--- config.mk ---
export PLATFORM = ihp-sg13g2
export DESIGN_NAME = uart_tx_cfg
export DESIGN_NICKNAME = d
export VERILOG_FILES = /design/src/rtl/uart_pkg.sv /design/src/rtl/uart_tx_baud_cnt.sv /design/src/rtl/uart_tx_cfg.sv
export SDC_FILE = /design/constraint.sdc
export NUM_CORES = 1
export LEC_CHECK = 0
export BUFFER_PORTS_ARGS = -buffer_cell sg13g2_buf_2
export CORE_MARGIN = 20
export CORE_UTILIZATION = 25
export DETAILED_ROUTE_END_ITERATION = 8
export SLEW_MARGIN = 20
export SYNTH_ARGS = -nofsm -noshare
export SYNTH_HDL_FRONTEND = slang
export SYNTH_SLANG_ARGS = --single-unit
export TNS_END_PERCENT = 30
--- constraint.sdc ---
create_clock -name CLK -period 2.15 [get_ports CLK]
set_clock_uncertainty 0.15 [all_clocks]
set_input_delay 0 -clock CLK [delete_from_list [all_inputs] [get_ports CLK]]
set_output_delay 0 -clock CLK [all_outputs]
set_load 0.02 [all_outputs]
--- src/rtl/uart_pkg.sv ---
// Shared types and constants for the configurable UART transmitter.
package uart_pkg;

  // FSM state encoding used by uart_tx_cfg.
  typedef enum logic [2:0] {
    ST_IDLE   = 3'd0,
    ST_START  = 3'd1,
    ST_DATA   = 3'd2,
    ST_PARITY = 3'd3,
    ST_STOP   = 3'd4
  } tx_state_e;

  // Values of PAR_TYP.
  localparam logic PAR_EVEN = 1'b0;
  localparam logic PAR_ODD  = 1'b1;

  // Stop-bit count selector values of STOP2.
  localparam logic STOP_ONE = 1'b0;
  localparam logic STOP_TWO = 1'b1;

endpackage

--- src/rtl/uart_tx_baud_cnt.sv ---
// Bit-period timer: a down-counter that is loaded with (period-1) when a frame
// is accepted and reloads from the latched period on every terminal count.
// bit_end marks the last cycle of each bit while the transmitter is running.
module uart_tx_baud_cnt #(
  parameter int PRESC_W = 6
) (
  input  logic               CLK,
  input  logic               RST,
  input  logic               load,
  input  logic               run,
  input  logic [PRESC_W-1:0] period,
  output logic               bit_end
);

  logic [PRESC_W-1:0] period_q;
  logic [PRESC_W-1:0] cnt_q;

  // Terminal count reached while a frame is active.
  assign bit_end = run && (cnt_q == '0);

  // Latch the period on load, then count down and reload at terminal count.
  always_ff @(posedge CLK or negedge RST) begin
    if (!RST) begin
      period_q <= '0;
      cnt_q    <= '0;
    end else if (load) begin
      period_q <= period;
      cnt_q    <= period - PRESC_W'(1);
    end else if (run) begin
      if (cnt_q == '0) begin
        cnt_q <= period_q - PRESC_W'(1);
      end else begin
        cnt_q <= cnt_q - PRESC_W'(1);
      end
    end
  end

endmodule

--- src/rtl/uart_tx_cfg.sv ---
// Configurable UART transmitter: start bit, LSB-first payload, optional
// parity, one or two stop bits. All outputs are registered.
//
// state     | meaning
// ----------+---------------------------------------------------------
// ST_IDLE   | line high, waiting for DATA_VALID
// ST_START  | driving the start bit (0)
// ST_DATA   | driving payload bit bit_idx_q
// ST_PARITY | driving the parity bit (only when latched PAR_EN=1)
// ST_STOP   | driving stop bit(s) (1); stop_idx_q counts them
module uart_tx_cfg
  import uart_pkg::*;
#(
  parameter int DATA_WIDTH = 8,
  parameter int PRESC_W    = 6
) (
  input  logic                  CLK,
  input  logic                  RST,
  input  logic [DATA_WIDTH-1:0] P_DATA,
  input  logic                  DATA_VALID,
  input  logic                  PAR_EN,
  input  logic                  PAR_TYP,
  input  logic                  STOP2,
  input  logic [PRESC_W-1:0]    PRESCALE,
  output logic                  TX_OUT,
  output logic                  BUSY,
  output logic                  DONE
);

  localparam int IDX_W = $clog2(DATA_WIDTH);
  localparam logic [IDX_W-1:0] LAST_IDX = IDX_W'(DATA_WIDTH - 1);

  tx_state_e state_q;
  tx_state_e state_nxt;

  logic [DATA_WIDTH-1:0] data_q;
  logic                  par_en_q;
  logic                  par_typ_q;
  logic                  stop2_q;
  logic [IDX_W-1:0]      bit_idx_q;
  logic [IDX_W-1:0]      bit_idx_nxt;
  logic                  stop_idx_q;
  logic                  stop_idx_nxt;

  logic                  accept;
  logic                  bit_end;
  logic                  par_bit;
  logic [PRESC_W-1:0]    presc_eff;

  logic                  tx_d;
  logic                  busy_d;
  logic                  done_d;

  // A prescale of zero behaves like one cycle per bit.
  assign presc_eff = (PRESCALE == '0) ? PRESC_W'(1) : PRESCALE;

  // BUSY is always low in IDLE; it is kept in the term so the acceptance
  // condition reads exactly as the handshake is defined.
  assign accept = (state_q == ST_IDLE) && DATA_VALID && !BUSY;

  // Even parity is the XOR of the payload; odd parity is its inverse.
  assign par_bit = (par_typ_q == PAR_ODD) ? ~(^data_q) : (^data_q);

  uart_tx_baud_cnt #(
    .PRESC_W (PRESC_W)
  ) u_baud_cnt (
    .CLK     (CLK),
    .RST     (RST),
    .load    (accept),
    .run     (state_q != ST_IDLE),
    .period  (presc_eff),
    .bit_end (bit_end)
  );

  // State register.
  always_ff @(posedge CLK or negedge RST) begin
    if (!RST) begin
      state_q <= ST_IDLE;
    end else begin
      state_q <= state_nxt;
    end
  end

  // Next-state logic; every transition except acceptance waits for bit_end.
  always_comb begin
    state_nxt = state_q;
    unique case (state_q)
      ST_IDLE: begin
        if (accept) state_nxt = ST_START;
      end
      ST_START: begin
        if (bit_end) state_nxt = ST_DATA;
      end
      ST_DATA: begin
        if (bit_end && (bit_idx_q == LAST_IDX)) begin
          state_nxt = par_en_q ? ST_PARITY : ST_STOP;
        end
      end
      ST_PARITY: begin
        if (bit_end) state_nxt = ST_STOP;
      end
      ST_STOP: begin
        if (bit_end && (stop_idx_q == stop2_q)) state_nxt = ST_IDLE;
      end
      default: state_nxt = ST_IDLE;
    endcase
  end

  // Next values of the bit-index and stop-bit counters, shared by the
  // counter registers and the output decode so TX_OUT can be registered.
  always_comb begin
    bit_idx_nxt  = bit_idx_q;
    stop_idx_nxt = stop_idx_q;
    if (accept) begin
      bit_idx_nxt  = '0;
      stop_idx_nxt = 1'b0;
    end else if (bit_end) begin
      if ((state_q == ST_DATA) && (bit_idx_q != LAST_IDX)) begin
        bit_idx_nxt = bit_idx_q + IDX_W'(1);
      end
      if (state_q == ST_STOP) begin
        stop_idx_nxt = 1'b1;
      end
    end
  end

  // Output decode from the next state, so outputs change with the state.
  always_comb begin
    tx_d   = 1'b1;
    busy_d = (state_nxt != ST_IDLE);
    done_d = (state_q == ST_STOP) && (state_nxt == ST_IDLE);
    unique case (state_nxt)
      ST_IDLE:   tx_d = 1'b1;
      ST_START:  tx_d = 1'b0;
      ST_DATA:   tx_d = data_q[bit_idx_nxt];
      ST_PARITY: tx_d = par_bit;
      ST_STOP:   tx_d = 1'b1;
      default:   tx_d = 1'b1;
    endcase
  end

  // Registered outputs; reset drives the line to idle immediately.
  always_ff @(posedge CLK or negedge RST) begin
    if (!RST) begin
      TX_OUT <= 1'b1;
      BUSY   <= 1'b0;
      DONE   <= 1'b0;
    end else begin
      TX_OUT <= tx_d;
      BUSY   <= busy_d;
      DONE   <= done_d;
    end
  end

  // Frame configuration latched on acceptance; ignored inputs mid-frame.
  always_ff @(posedge CLK or negedge RST) begin
    if (!RST) begin
      data_q    <= '0;
      par_en_q  <= 1'b0;
      par_typ_q <= PAR_EVEN;
      stop2_q   <= STOP_ONE;
    end else if (accept) begin
      data_q    <= P_DATA;
      par_en_q  <= PAR_EN;
      par_typ_q <= PAR_TYP;
      stop2_q   <= STOP2;
    end
  end

  // Bit-index and stop-bit counters.
  always_ff @(posedge CLK or negedge RST) begin
    if (!RST) begin
      bit_idx_q  <= '0;
      stop_idx_q <= 1'b0;
    end else begin
      bit_idx_q  <= bit_idx_nxt;
      stop_idx_q <= stop_idx_nxt;
    end
  end

endmodule

## Word-level counts from Yosys, hierarchy flattened

Index checks and enable logic that the tools add are counted.

- Register bits: 33
- Input port bits: 20
- Output and inout bits: 3

- $add $sub $neg: 4
- $lt $le $gt $ge: 1
- Equal/unequal tests: 10
- Mux-type cells: 21
- Bitwise operators: 1
- Reduce and logical (&&, ||, !) cells: 19

Operators with widths:

| cell | count |
|---|---|
| $mux 3 | 9 |
| $mux 6 | 4 |
| $sub 6x1->6 const B | 3 |
| $pmux 3 s5 | 1 |
| $eq 3x2->1 const B | 4 |
| $logic_not 6->1 | 2 |
| $reduce_xor 8->1 | 1 |
| $logic_and 1x1->1 | 7 |
| $eq 3x1->1 const B | 2 |
| $eq 3x3->1 const B | 2 |
| $logic_not 3->1 | 2 |
| $reduce_bool 2->1 | 3 |
| $reduce_bool 3->1 | 2 |
| $mux 1 | 5 |
| $lt 3x4->1 const B | 1 |
| $add 3x1->3 const B | 1 |
| $bmux 1 s3 | 1 |
| $ne 3x3->1 const B | 1 |
| $pmux 1 s3 | 1 |
| $reduce_and 2->1 | 1 |
| $eq 1x1->1 | 1 |
| $logic_not 1->1 | 1 |
| $not 1->1 | 1 |

## Depth between registers and ports, before layout

Gate-level depths: netlist (run 1).

- Depth in word-level cells: 8
- Depth in mapped cells: 7
- Mapped depth without buffers: 6

## Cells and area by module

From an unflattened synthesis (run 1), not the netlist that was laid out.

- Cell total of the unflattened synthesis: 211
- Area, all modules: 3,567.0 um^2

Modules (own cells, without submodules):

| module | instances | cells each | area an instance (um^2) |
|---|---|---|---|
| uart_tx_cfg | 1 | 129 | 2,246.1 |
| uart_tx_baud_cnt | 1 | 82 | 1,320.9 |

## Least setup slack after synthesis (run 1)

Ideal clock, no wire load.

- Kind: reg2reg
- From: register u_baud_cnt.cnt_q[2]
- To: register TX_OUT
- Setup time: 0.140 ns
- Arrival: 1.332 ns
- Slack: 0.527 ns
- Cell stages (with the launch flop): 7
- Path buffers: 0
- Clock period less this slack: 1.623 ns
- Cells stage by stage: dfrbpq_1 -> nor4_2 -> nand4_1 -> mux2_2 -> mux4_1 -> or4_1 -> a221oi_1

- Cells in the longest elaborated chain, start to end: 7
- Elaborated cells on any way between the ends: 17

RTL lines:

| item | line | text |
|---|---|---|
| start: declaration | uart_tx_baud_cnt.sv:16 | `logic [PRESC_W-1:0] cnt_q;` |
| start signal: assignment | uart_tx_baud_cnt.sv:28 | `cnt_q <= period - PRESC_W'(1);` |
| start signal: assignment | uart_tx_baud_cnt.sv:31 | `cnt_q <= period_q - PRESC_W'(1);` |
| start signal: assignment | uart_tx_baud_cnt.sv:33 | `cnt_q <= cnt_q - PRESC_W'(1);` |
| $logic_not 6->1 (*) | uart_tx_baud_cnt.sv:19 | `assign bit_end = run && (cnt_q == '0);` |
| $logic_and 1x1->1 (*) | uart_tx_baud_cnt.sv:19 |  |
| $mux 3, or another cell as far along | uart_tx_cfg.sv:117 | `end else if (bit_end) begin` |
| $mux 3 (on tied branches) | uart_tx_cfg.sv:114, uart_tx_cfg.sv:95, uart_tx_cfg.sv:103 |  |
| $bmux 1 s3 or $pmux 3 s5 (tied branches) | uart_tx_cfg.sv:135, uart_tx_cfg.sv:87 |  |
| $mux 1 (implied by the code), or another cell as far along | uart_tx_cfg.sv:135 | `ST_DATA: tx_d = data_q[bit_idx_nxt];` |
| $pmux 1 s3 (*) | uart_tx_cfg.sv:132 | `unique case (state_nxt)` |
| end signal: assignment | uart_tx_cfg.sv:149 | `TX_OUT <= tx_d;` |
| end: declaration | uart_tx_cfg.sv:25 | `output logic TX_OUT,` |

Every way passes the cells marked *; elsewhere a longest branch is shown, timed or not. The select of a mux whose other input is x is not followed.
A chain may end at the register's enable or synchronous reset.

## Worst setup path in the final report (run 1)

- From: register u_baud_cnt.cnt_q[0]
- To: register TX_OUT

Same word-level chain as after synthesis.

==> results of run 1 <==
## final cells by class
cell class                      instances  area (um2)  area share [%]
Sequential cell                        33        1617           40.83
Multi-Input combinational cell        138        1528           38.59
Timing Repair Buffer                   52       580.6           14.67
Clock buffer                            9       130.6           3.300
Inverter                               12       65.32           1.650
Clock inverter                          7       38.10          0.9624
## cells in the final DEF, fill, tap and decap left out, types with 10 or more instances in the layout
master         count
a21oi_1           16
buf_1             12
buf_2             22
dfrbpq_1          33
dlygate4sd3_1     18
inv_1             19
mux2_1            12
nand2_1           10
nor2_1            13
o21ai_1           11
## worst max-delay path: stages (launching register included)
cell and delay (ns):
dfrbpq_1 0.20, nor2_2 0.12, buf_1 0.14, nand4_1 0.25, mux2_2 0.24, mux4_1 0.14, or4_1 0.16, a221oi_1 0.16
## cell usage after synthesis, drive strengths merged
library cell  count  area (um2)
dfrbpq           33        1617
a21oi            16       145.2
nor2             15       116.1
mux2             13       237.7
inv              12       65.32
o21ai            11       99.79
nand2            10       72.58
nand3             9       81.65
xnor2             8       116.1
a22oi             6       65.09
and2              6       54.43
nand2b            6       54.43
nand3b            6       76.20
a221oi            5       72.58
nor2b             5       45.36
buf               4       30.84
nand4             4       43.55
nor3              4       36.29
nor4              4       54.43
xor2              3       43.55
and3              2       25.40
or3               2       25.40
mux4              1       38.10
or2               1       9.072
or4               1       14.52
## stage by stage
stage | cells | power, W | hold slack (ns)
2_1_floorplan | 187 | 0.001802 | -0.05443
3_3_place_gp | 217 | 0.001959 | 0.01505
3_5_place_dp | 217 | 0.001973 | 0.02210
4_1_cts | 251 | 0.002315 | 0.05089
5_1_grt | 251 | 0.002445 | 0.07853
6_report | 251 | 0.002297 | 0.06416
## power by group
group | switching [W] | internal (W) | total, W
logic | 0.000309 | 0.000361 | 0.000670
registers | 0.000140 | 0.00117 | 0.00131
clock network | 0.000152 | 0.000163 | 0.000316
## cells by family after synthesis
family,count (synthesis),synth area share [%]
simple gates,75,21.89
mux,14,8.511
buf+inv,16,2.968
xor+xnor,11,4.928
flops,33,49.89
compound gates,38,11.81
## layer usage
layer / wire (um) / GRT usage [%] / vias to the layer above
Metal4: 167 / 0 / 3
Metal3: 2848 / 6.510 / 41
Metal1: - / - / 815
Metal2: 2979 / 8.345 / 648
Metal5: 14 / 0 / -
## path summary, 6_finish.rpt
path,from,endpoint,depth (start not counted)
worst max-delay path,u_baud_cnt.cnt_q[0]$_DFFE_PN0P_,TX_OUT$_DFF_PN1_,7
worst min-delay path,DATA_VALID,u_baud_cnt.cnt_q[5]$_DFFE_PN0P_,5
min in group asynchronous,RST,state_q[0]$_DFF_PN0_,2
max in group asynchronous,RST,u_baud_cnt.cnt_q[2]$_DFFE_PN0P_,4
worst max register to register,u_baud_cnt.cnt_q[0]$_DFFE_PN0P_,TX_OUT$_DFF_PN1_,7
worst min register to register,u_baud_cnt.period_q[3]$_DFFE_PN0P_,u_baud_cnt.period_q[3]$_DFFE_PN0P_,2
## sequential cells by signal, summed over array words and instances (netlist names)
name,cells
BUSY,1
DONE,1
TX_OUT,1
bit_idx_q,3
data_q,8
par_en_q,1
par_typ_q,1
state_q,3
stop2_q,1
stop_idx_q,1
u_baud_cnt.cnt_q,6
u_baud_cnt.period_q,6
==> flow_summary.rst, run 1 <==
.. list-table::
   :header-rows: 1

   * - Metric
     - Value
   * - Count of cell types in the netlist
     - 29
   * - Num tapcells
     - 0
   * - Post_cts resized
     - 0
   * - Post-cts hold buffer count
     - 18
   * - Final HPWL DP
     - between 4 and 5 mm
   * - Synthesis-to-layout area growth
     - 22.17%
   * - Overall die area
     - ~0.024 mm2
   * - Critical path startpoint category
     - register
   * - Worst slew pin tran
     - roughly 0.33 ns
   * - Die outline height
     - 153.9 um
   * - Number of vias per cell
     - 6.004
   * - Avg WL per Cell
     - 23.94 um
   * - Number of primary I/O pins
     - 23
   * - RSZ-0062 raised after global routing
     - false
   * - Routed Wire Length
     - about 6.0 mm
   * - Synth Net Count
     - 207
   * - Final std cell area, no fill
     - 0.003959 mm2
   * - Number of flip-flops and latches in the synthesized netlist
     - 33
   * - Remaining number of nets flagged by the antenna check after routing
     - 0
   * - Count of final max-slew check failures
     - 0
   * - Minimum clock period
     - ~1.7 ns
   * - Initial Util
     - 26.10%
   * - Per-instance average area after synthesis
     - 17.33 um2
   * - GRT Util Overall
     - 3.665%
   * - Maximum number of pins on one net before global-route repair
     - 9
   * - Type of the setup path with the least slack
     - reg2reg
   * - First-pass iteration count of the detailed router
     - 4
   * - Post-CTS setup buffer count
     - 0
   * - Peak clock frequency supported by timing
     - around 600 MHz
   * - Number of buffers inserted by port buffering
     - 22
   * - Max Root-Sink Buffers
     - 2
   * - Count of endpoints failing hold in the final timing report
     - 0
   * - Pins over their fanout limit
     - 0
   * - Kind of capture point of the worst setup path
     - register
   * - Worst-case setup margin in the final layout
     - 0.4566 ns
   * - Cell area after synthesis
     - between 0.003 and 0.004 mm2
   * - Number of nets in the final layout
     - around 270
   * - Routed via count
     - 1507
   * - CP Max Fanout
     - 5
   * - Inserted Clock Buffers
     - 9
   * - Max_cap viols
     - 0
   * - Setup-violating endpoint count in the final report
     - 0
   * - Pre-CTS setup slack
     - 0.4661 ns
   * - Initial antenna violation count
     - 0
   * - CTS tree
     - done
   * - Count of filler cells inserted in the layout
     - between 800 and 900
   * - Global-route wire length before repair
     - roughly 9.7 mm
   * - Core ar.
     - 0.01242 mm2
   * - Power density relative to cell area
     - 580.2 mW/mm2
   * - Cells after synthesis
     - 187
   * - Total negative slack
     - 0 ns
   * - Relative slew slack
     - 86.93%
   * - Class of the most critical hold timing path
     - in2reg
   * - Overflow left after global routing
     - 0
   * - Worst vdd ir
     - 4299 uV
   * - Number of rows created at floorplan
     - 29
   * - Clock transition at the registers of the reported paths
     - 0.04 ns
   * - Width of the chip
     - ~150 um
   * - Final worst-path cycle share
     - 78.76%
   * - Yosys warnings
     - 1
   * - Sinks on the clock net
     - 33
   * - Placer congestion estimate
     - between 0.4 and 0.5
   * - Number of global-route vias before repair
     - 1609
   * - Slack of the worst reg-to-reg path
     - 0.46 ns
   * - Sequential area share after synthesis
     - 49.89%
   * - Share of final-layout standard cells stronger than drive strength 1
     - 13.94%
   * - Area post-placement
     - around 0.0035 mm2
   * - Final standard cell utilization of the core
     - 31.88%
   * - Drt initial violations
     - 47
   * - Antenna Cells
     - 0
   * - Result of the run
     - finished, final reports clean
   * - Reported leakage power
     - 547.1 nW
   * - Clk Tree Root Cell
     - buf_4
   * - Worst skew pair latency
     - ~0.22 ns
   * - Endpoint arrival time on the critical path
     - 1.62 ns
   * - Critical Path RT
     - 2.07 ns
   * - Deepest level of the CTS H-tree
     - 3
   * - Remaining DRCs
     - 0
No activity file was read; power rests on OpenSTA's default activity.
==> inputs of run 2 (changes only) <==
==> constraint.sdc (replaced) <==
create_clock -name CLK -period 1.6 [get_ports CLK]
set_clock_uncertainty 0.15 [all_clocks]
set_input_delay 0 -clock CLK [delete_from_list [all_inputs] [get_ports CLK]]
set_output_delay 0 -clock CLK [all_outputs]
set_load 0.02 [all_outputs]
==> run 2 against run 1 <==
  * Hold slack improved by 0.015 ns
  * Wire length rose by 3.2%
  * Core utilization rose by 0.83 points
  * Global-route usage about the same
  * Total power increased by 36%
  * Via count increased by 1.1%
  * Clock power grew 35%
  * Non-clock buffer count up 10
  * Maximum frequency rose by 8.9%
  * Critical path depth stayed put
  * Final area up 2.6%
  * Critical path type unchanged
  * Largest cell class unchanged
==> flow_summary.rst, run 2 (synthesis results as in run 1) <==
.. list-table::
   :header-rows: 1

   * - Metric
     - Value
   * - Beginning of the worst register-to-register path
     - u_baud_cnt.cnt_q[3]$_DFFE_PN0P_
   * - Minimum clock period
     - between 1.5 and 2 ns
   * - Number of flip-flops in the largest register
     - 8
   * - Inserted Clock Buffers
     - 9
   * - Deepest level of the CTS H-tree
     - 3
   * - Setup-violating endpoint count in the final report
     - 0
   * - Count of filler cells inserted in the layout
     - 831
   * - Peak clock frequency supported by timing
     - 643.3 MHz
   * - Remaining number of nets flagged by the antenna check after routing
     - 0
   * - Pins over their fanout limit
     - 0
   * - Die outline height
     - 153.9 um
   * - Relative slew slack
     - about 90%
   * - CTS tree
     - done
   * - Class of the most critical hold timing path
     - in2reg
   * - Routed Wire Length
     - roughly 6.2 mm
   * - Share of final-layout standard cells stronger than drive strength 1
     - 16.86%
   * - Critical Path RT
     - approximately 1.6 ns
   * - Number of vias per cell
     - 5.835
   * - Critical path startpoint category
     - register
   * - Drt initial violations
     - 40
   * - Worst vdd ir
     - 17650 uV
   * - Type of the setup path with the least slack
     - reg2reg
   * - First-pass iteration count of the detailed router
     - 4
   * - Slack of the worst reg-to-reg path
     - 0.05 ns
   * - Final standard cell utilization of the core
     - between 30% and 40%
   * - Placer congestion estimate
     - 0.5106
   * - Hold slack final
     - 0.07879 ns
   * - Power density relative to cell area
     - 769.8 mW/mm2
   * - Maximum number of pins on one net before global-route repair
     - 9
   * - Num tapcells
     - 0
   * - Routed via count
     - approximately 1500
   * - Min-Delay Path Depth
     - 5
   * - Metal3 wire length
     - 2.877 mm
   * - GRT Util Overall
     - under 10%
   * - CP Max Fanout
     - 4
   * - Worst skew pair latency
     - 0.23 ns
   * - Final worst-path cycle share
     - between 90% and 100%
   * - Reported leakage power
     - around 540 nW
   * - RSZ-0062 raised after global routing
     - true
   * - Avg WL per Cell
     - around 24 um
   * - Overflow left after global routing
     - 0
   * - Count of endpoints failing hold in the final timing report
     - 0
   * - Max_cap viols
     - 0
   * - Largest registers
     - data_q (8), u_baud_cnt.cnt_q (6), u_baud_cnt.period_q (6)
   * - Width of the chip
     - 153.9 um
   * - Count of final max-slew check failures
     - 0
   * - Number of global-route vias before repair
     - 1540
   * - Sinks on the clock net
     - 33
   * - Number of rows created at floorplan
     - 29
   * - Initial antenna violation count
     - 0
   * - Final HPWL DP
     - 4.600 mm
   * - Endpoint arrival time on the critical path
     - 1.50 ns
   * - Clock transition at the registers of the reported paths
     - 0.04 ns
   * - Core ar.
     - ~0.012 mm2
   * - Hold worst-path end
     - u_baud_cnt.cnt_q[5]$_DFFE_PN0P_
   * - Number of nets in the final layout
     - 276
   * - Max Root-Sink Buffers
     - 2
   * - Remaining DRCs
     - 0
   * - Sum of Metal4 wire segment lengths after detailed routing
     - 101 um
   * - Commonest non-fill, non-tap cell in the layout
     - dfrbpq_1
   * - Result of the run
     - finished, final reports clean
   * - Clk Tree Root Cell
     - buf_4
   * - Worst slew pin tran
     - between 0.2 and 0.25 ns
   * - Synthesis-to-layout area growth
     - 25.36%
   * - Kind of capture point of the worst setup path
     - register
   * - Commonest cells after routing, fill and taps aside
     - 30 x dfrbpq_1, 26 x buf_2, 19 x inv_1
   * - Global-route wire length before repair
     - 9.547 mm
   * - Crit Reg-Reg Endpoint
     - TX_OUT$_DFF_PN1_
   * - Antenna Cells
     - 0
   * - Hold_sp
     - DATA_VALID
   * - Overall die area
     - 0.02367 mm2
   * - Register bank with the most flops
     - data_q
   * - R2r worst-path depth
     - 7
   * - Initial Util
     - 26.10%
   * - Number of buffers inserted by port buffering
     - 22
   * - Metal2 layer wirelength in the final routing
     - 3.223 mm
   * - Number of primary I/O pins
     - 23
[run 2: worst max path at each step]
stage / start / end / slack (ns) / cells past startpoint
after floorplan: u_baud_cnt.cnt_q[5]$_DFFE_PN0P_ / TX_OUT$_DFF_PN1_ / 0.0008 / 6
after global placement: state_q[0]$_DFF_PN0_ / u_baud_cnt.cnt_q[5]$_DFFE_PN0P_ / 0.05 / 6
after detailed placement: state_q[0]$_DFF_PN0_ / data_q[1]$_DFFE_PN0P_ / 0.02 / 6
after CTS: state_q[0]$_DFF_PN0_ / data_q[1]$_DFFE_PN0P_ / 0.01 / 6
after global routing: u_baud_cnt.cnt_q[5]$_DFFE_PN0P_ / TX_OUT$_DFF_PN1_ / -0.02 / 6
final: u_baud_cnt.cnt_q[3]$_DFFE_PN0P_ / TX_OUT$_DFF_PN1_ / 0.05 / 7
[run 2: layer usage]
metal / GRT usage [%] / vias up / share of wire [%]
Metal1: - / 837 / -
Metal5: 0 / - / 0
Metal2: 8.809 / 667 / 52
Metal3: 6.141 / 19 / 46
Metal4: 0 / 0 / 1.6
[run 2: worst max-delay path: stages, from the launching register on]
cell	delay [ns]
dfrbpq_2	0.19
nor4_2	0.23
nand4_1	0.21
buf_1	0.13
a221oi_1	0.16
a221oi_1	0.07
a221oi_1	0.17
a221oi_1	0.11
[run 2: repair_timing]
item | CTS | global route
setup endpoints to repair | 0 | 11
hold endpoints to repair | 29 | 0
setup buffers | 0 | 1
gates resized for setup | 0 | 8
hold buffers | 18 | 0
[run 2: power by group]
part           internal, W  switching, W
registers          0.00158      0.000184
logic             0.000507      0.000429
clock network     0.000219      0.000208
[run 2: per-stage QoR]
stage | total power [W] | cell area [um2] | setup WS [ns] | TNS, ns | cells
final | 0.003127 | 4062 | 0.04552 | 0 | 261
after global routing | 0.003299 | 4062 | -0.01633 | -0.01633 | 261
after CTS | 0.003133 | 4026 | 0.01181 | 0 | 260
after detailed placement | 0.002668 | 3563 | 0.02476 | 0 | 226
after global placement | 0.002654 | 3563 | 0.05484 | 0 | 226
after floorplan | 0.002422 | 3241 | 0.0008329 | 0 | 187
[run 2: layout make-up]
type / count / area [um2] / share of cell area (%)
timing repair buffer: 62 / 660.4 / 16.26
multi-input combinational: 138 / 1546 / 38.05
clock inverter: 7 / 38.10 / 0.9379
sequential: 33 / 1622 / 39.93
inverter: 12 / 65.32 / 1.608
clock buffer: 9 / 130.6 / 3.216
==> inputs of run 3 (changes only) <==
==> constraint.sdc (replaced) <==
create_clock -name CLK -period 1.45 [get_ports CLK]
set_clock_uncertainty 0.15 [all_clocks]
set_input_delay 0 -clock CLK [delete_from_list [all_inputs] [get_ports CLK]]
set_output_delay 0 -clock CLK [all_outputs]
set_load 0.02 [all_outputs]
==> run 3 against run 2 <==
  * The run now ends with negative setup slack unresolved
  * Wire length grew 0.69%
  * Critical endpoint unchanged
  * Clock-buffer cell count unchanged
  * Maximum frequency increased by 5.0%
  * Sequential share of layout area down 1.9 points
  * Die area stayed put
  * Final cell count up 8.8%
  * Combinational power is 34% higher
  * Critical path depth did not move
  * Sequential power grew 9%
==> flow_summary.rst, run 3 (synthesis results as in run 1) <==
.. list-table::
   :header-rows: 1

   * - Metric
     - Value
   * - Global-route wire length before repair
     - 9.662 mm
   * - Largest registers
     - data_q (8), u_baud_cnt.cnt_q (6), u_baud_cnt.period_q (6)
   * - Overall die area
     - 0.02367 mm2
   * - Num tapcells
     - 0
   * - Critical Path RT
     - around 1.4 ns
   * - Class of the most critical hold timing path
     - in2reg
   * - Kind of capture point of the worst setup path
     - register
   * - Overall Power
     - around 0.0036 W
   * - Result of the run
     - finished, violations left
   * - Violated checks
     - negative setup slack
   * - Avg WL per Cell
     - 21.99 um
   * - CP dominant cell by count
     - a221oi_1
   * - Setup-violating endpoint count in the final report
     - 1
   * - Design internal power
     - 0.002659 W
   * - Worst vdd ir
     - 14440 uV
   * - Crit Reg-Reg Endpoint
     - TX_OUT$_DFF_PN1_
   * - Max Root-Sink Buffers
     - 2
   * - Clk Tree Root Cell
     - buf_4
   * - Sinks on the clock net
     - 33
   * - Synthesis-to-layout area growth
     - 31.35%
   * - Max_cap viols
     - 0
   * - Worst slew pin tran
     - 0.2125 ns
   * - Net switching fraction of the power
     - 26.93%
   * - Final worst-path cycle share
     - 102.1%
   * - Reported leakage power
     - between 500 and 600 nW
   * - Count of final max-slew check failures
     - 0
   * - Minimum clock period
     - 1.480 ns
   * - Crit path buffers/inverters
     - 1
   * - Number of primary I/O pins
     - 23
   * - Share of final-layout standard cells stronger than drive strength 1
     - 18.66%
   * - Combinational cell fraction of total power
     - between 30% and 40%
   * - Initial Util
     - between 20% and 30%
   * - Count of filler cells inserted in the layout
     - 808
   * - Beginning of the worst register-to-register path
     - u_baud_cnt.cnt_q[2]$_DFFE_PN0P_
   * - Slowest cell on the critical path
     - dfrbpq_2
   * - Final standard cell utilization of the core
     - 34.28%
   * - Hold_sp
     - DATA_VALID
   * - Number of flip-flops in the largest register
     - 8
   * - Drt initial violations
     - 35
   * - Area post-placement
     - about 0.0037 mm2
   * - Hold worst-path end
     - u_baud_cnt.cnt_q[3]$_DFFE_PN0P_
   * - Final std cell area, no fill
     - 0.004257 mm2
   * - First-pass iteration count of the detailed router
     - 4
   * - Routed Wire Length
     - about 6.2 mm
   * - Net switching power
     - slightly below 0.001 W
   * - Commonest non-fill, non-tap cell in the layout
     - buf_1
   * - Remaining number of nets flagged by the antenna check after routing
     - 0
   * - CTS tree
     - done
   * - Initial antenna violation count
     - 0
   * - Remaining DRCs
     - 0
   * - Number of global-route vias before repair
     - 1649
   * - Clock transition at the registers of the reported paths
     - 0.04 ns
   * - Register bank with the most flops
     - data_q
   * - Overflow left after global routing
     - 0
   * - Pins over their fanout limit
     - 0
   * - Number of vias per cell
     - 5.711
   * - Number of buffers inserted by port buffering
     - 22
   * - CP Max Fanout
     - 6
   * - Width of the chip
     - 153.9 um
   * - Routed via count
     - 1622
   * - Relative slew slack
     - 91.53%
   * - CP peak stage delay
     - 0.19 ns
   * - Min-Delay Path Depth
     - 4
   * - R2r worst-path depth
     - 7
   * - Share of power burned in the clock network
     - 13.0%
   * - Critical path startpoint category
     - register
   * - Worst-case setup margin in the final layout
     - -0.03033 ns
   * - RSZ-0062 raised after global routing
     - true
   * - Core ar.
     - 0.01242 mm2
   * - Peak clock frequency supported by timing
     - between 600 and 700 MHz
   * - Type of the setup path with the least slack
     - reg2reg
   * - Deepest level of the CTS H-tree
     - 3
   * - Worst skew pair latency
     - 0.23 ns
   * - Placer congestion estimate
     - ~0.52
   * - Commonest cells after routing, fill and taps aside
     - 35 x buf_1, 31 x dfrbpq_1, 31 x buf_2
   * - Number of nets in the final layout
     - around 300
   * - Timing startpoint of the critical path
     - u_baud_cnt.cnt_q[2]$_DFFE_PN0P_
   * - Top Family by Delay on Critical Path
     - simple AND/OR/NAND/NOR gates
   * - Die outline height
     - 153.9 um
   * - Final HPWL DP
     - 4.773 mm
   * - Endpoint arrival time on the critical path
     - 1.42 ns
   * - Power density relative to cell area
     - 854.9 mW/mm2
   * - Antenna Cells
     - 0
   * - Slack of the worst reg-to-reg path
     - -0.03 ns
   * - GRT Util Overall
     - 3.678%
   * - Crit path cell chain
     - nor4_2 > buf_2 > and2_2 > nand4_1 > a21oi_1 > a221oi_1 > a221oi_1
   * - Count of endpoints failing hold in the final timing report
     - 0
   * - Number of rows created at floorplan
     - 29
   * - Maximum number of pins on one net before global-route repair
     - 9
   * - Inserted Clock Buffers
     - 9
   * - Sequential fraction of design power
     - a little over half
## run 3: layout make-up
cell class / count / area [um2] / share of cell area [%]
Clock buffer: 9 / 130.6 / 3.069
Inverter: 12 / 65.32 / 1.535
Sequential cell: 33 / 1620 / 38.06
Timing Repair Buffer: 85 / 843.7 / 19.82
Clock inverter: 7 / 38.10 / 0.8951
Multi-Input combinational cell: 138 / 1559 / 36.62
## run 3: worst max path at each step
stage / endpoint / slack (ns) / depth (start not counted)
2_1_floorplan: TX_OUT$_DFF_PN1_ / -0.15 / 6
3_3_place_gp: TX_OUT$_DFF_PN1_ / 0.006 / 6
3_5_place_dp: TX_OUT$_DFF_PN1_ / -0.07 / 8
4_1_cts: TX_OUT$_DFF_PN1_ / -0.05 / 6
5_1_grt: TX_OUT$_DFF_PN1_ / -0.14 / 7
6_report: TX_OUT$_DFF_PN1_ / -0.03 / 7
## run 3: what timing repair did
action                                  in CTS  in global routing
pin swaps                                    1                 12
resized for setup                            2                 11
endpoints found under the hold margin       21                  0
endpoints found under the setup margin       4                 16
hold buffers                                18                  0
setup buffers                                0                  3
## run 3: power by group through the flow
| stage | registers [W] | logic (W) | clock network (W) |
|---|---|---|---|
| finish | 0.00192 | 0.00125 | 0.000472 |
| global placement | 0.00193 | 0.00116 | 0 |
| CTS | 0.00193 | 0.00120 | 0.000483 |
| detailed placement | 0.00194 | 0.00115 | 0 |
| global route | 0.00195 | 0.00137 | 0.000514 |
| floorplan | 0.00189 | 0.000778 | 0 |
## run 3: metrics by stage
stage	worst slack, ns	hold slack [ns]	cells	setup TNS [ns]
floorplan	-0.1492	-0.05443	187	-0.2187
global route	-0.1375	0.1448	284	-0.6817
detailed placement	-0.06727	0.01468	247	-0.1225
CTS	-0.04678	0.1041	281	-0.07182
global placement	0.006077	0.01089	247	0
finish	-0.03033	0.1150	284	-0.03033
## run 3: worst register-to-register path, stage by stage (launching register included)
cell,delay [ns]
dfrbpq_2,0.19
nor4_2,0.19
buf_2,0.14
and2_2,0.14
nand4_1,0.15
a21oi_1,0.11
a221oi_1,0.10
a221oi_1,0.17
## run 3: layer usage
layer / track usage, % / wire length (um) / vias up
Metal5: 0 / 0 / -
Metal4: 0 / 97 / 0
Metal3: 6.362 / 3017 / 14
Metal2: 8.596 / 3131 / 723
Metal1: - / - / 885
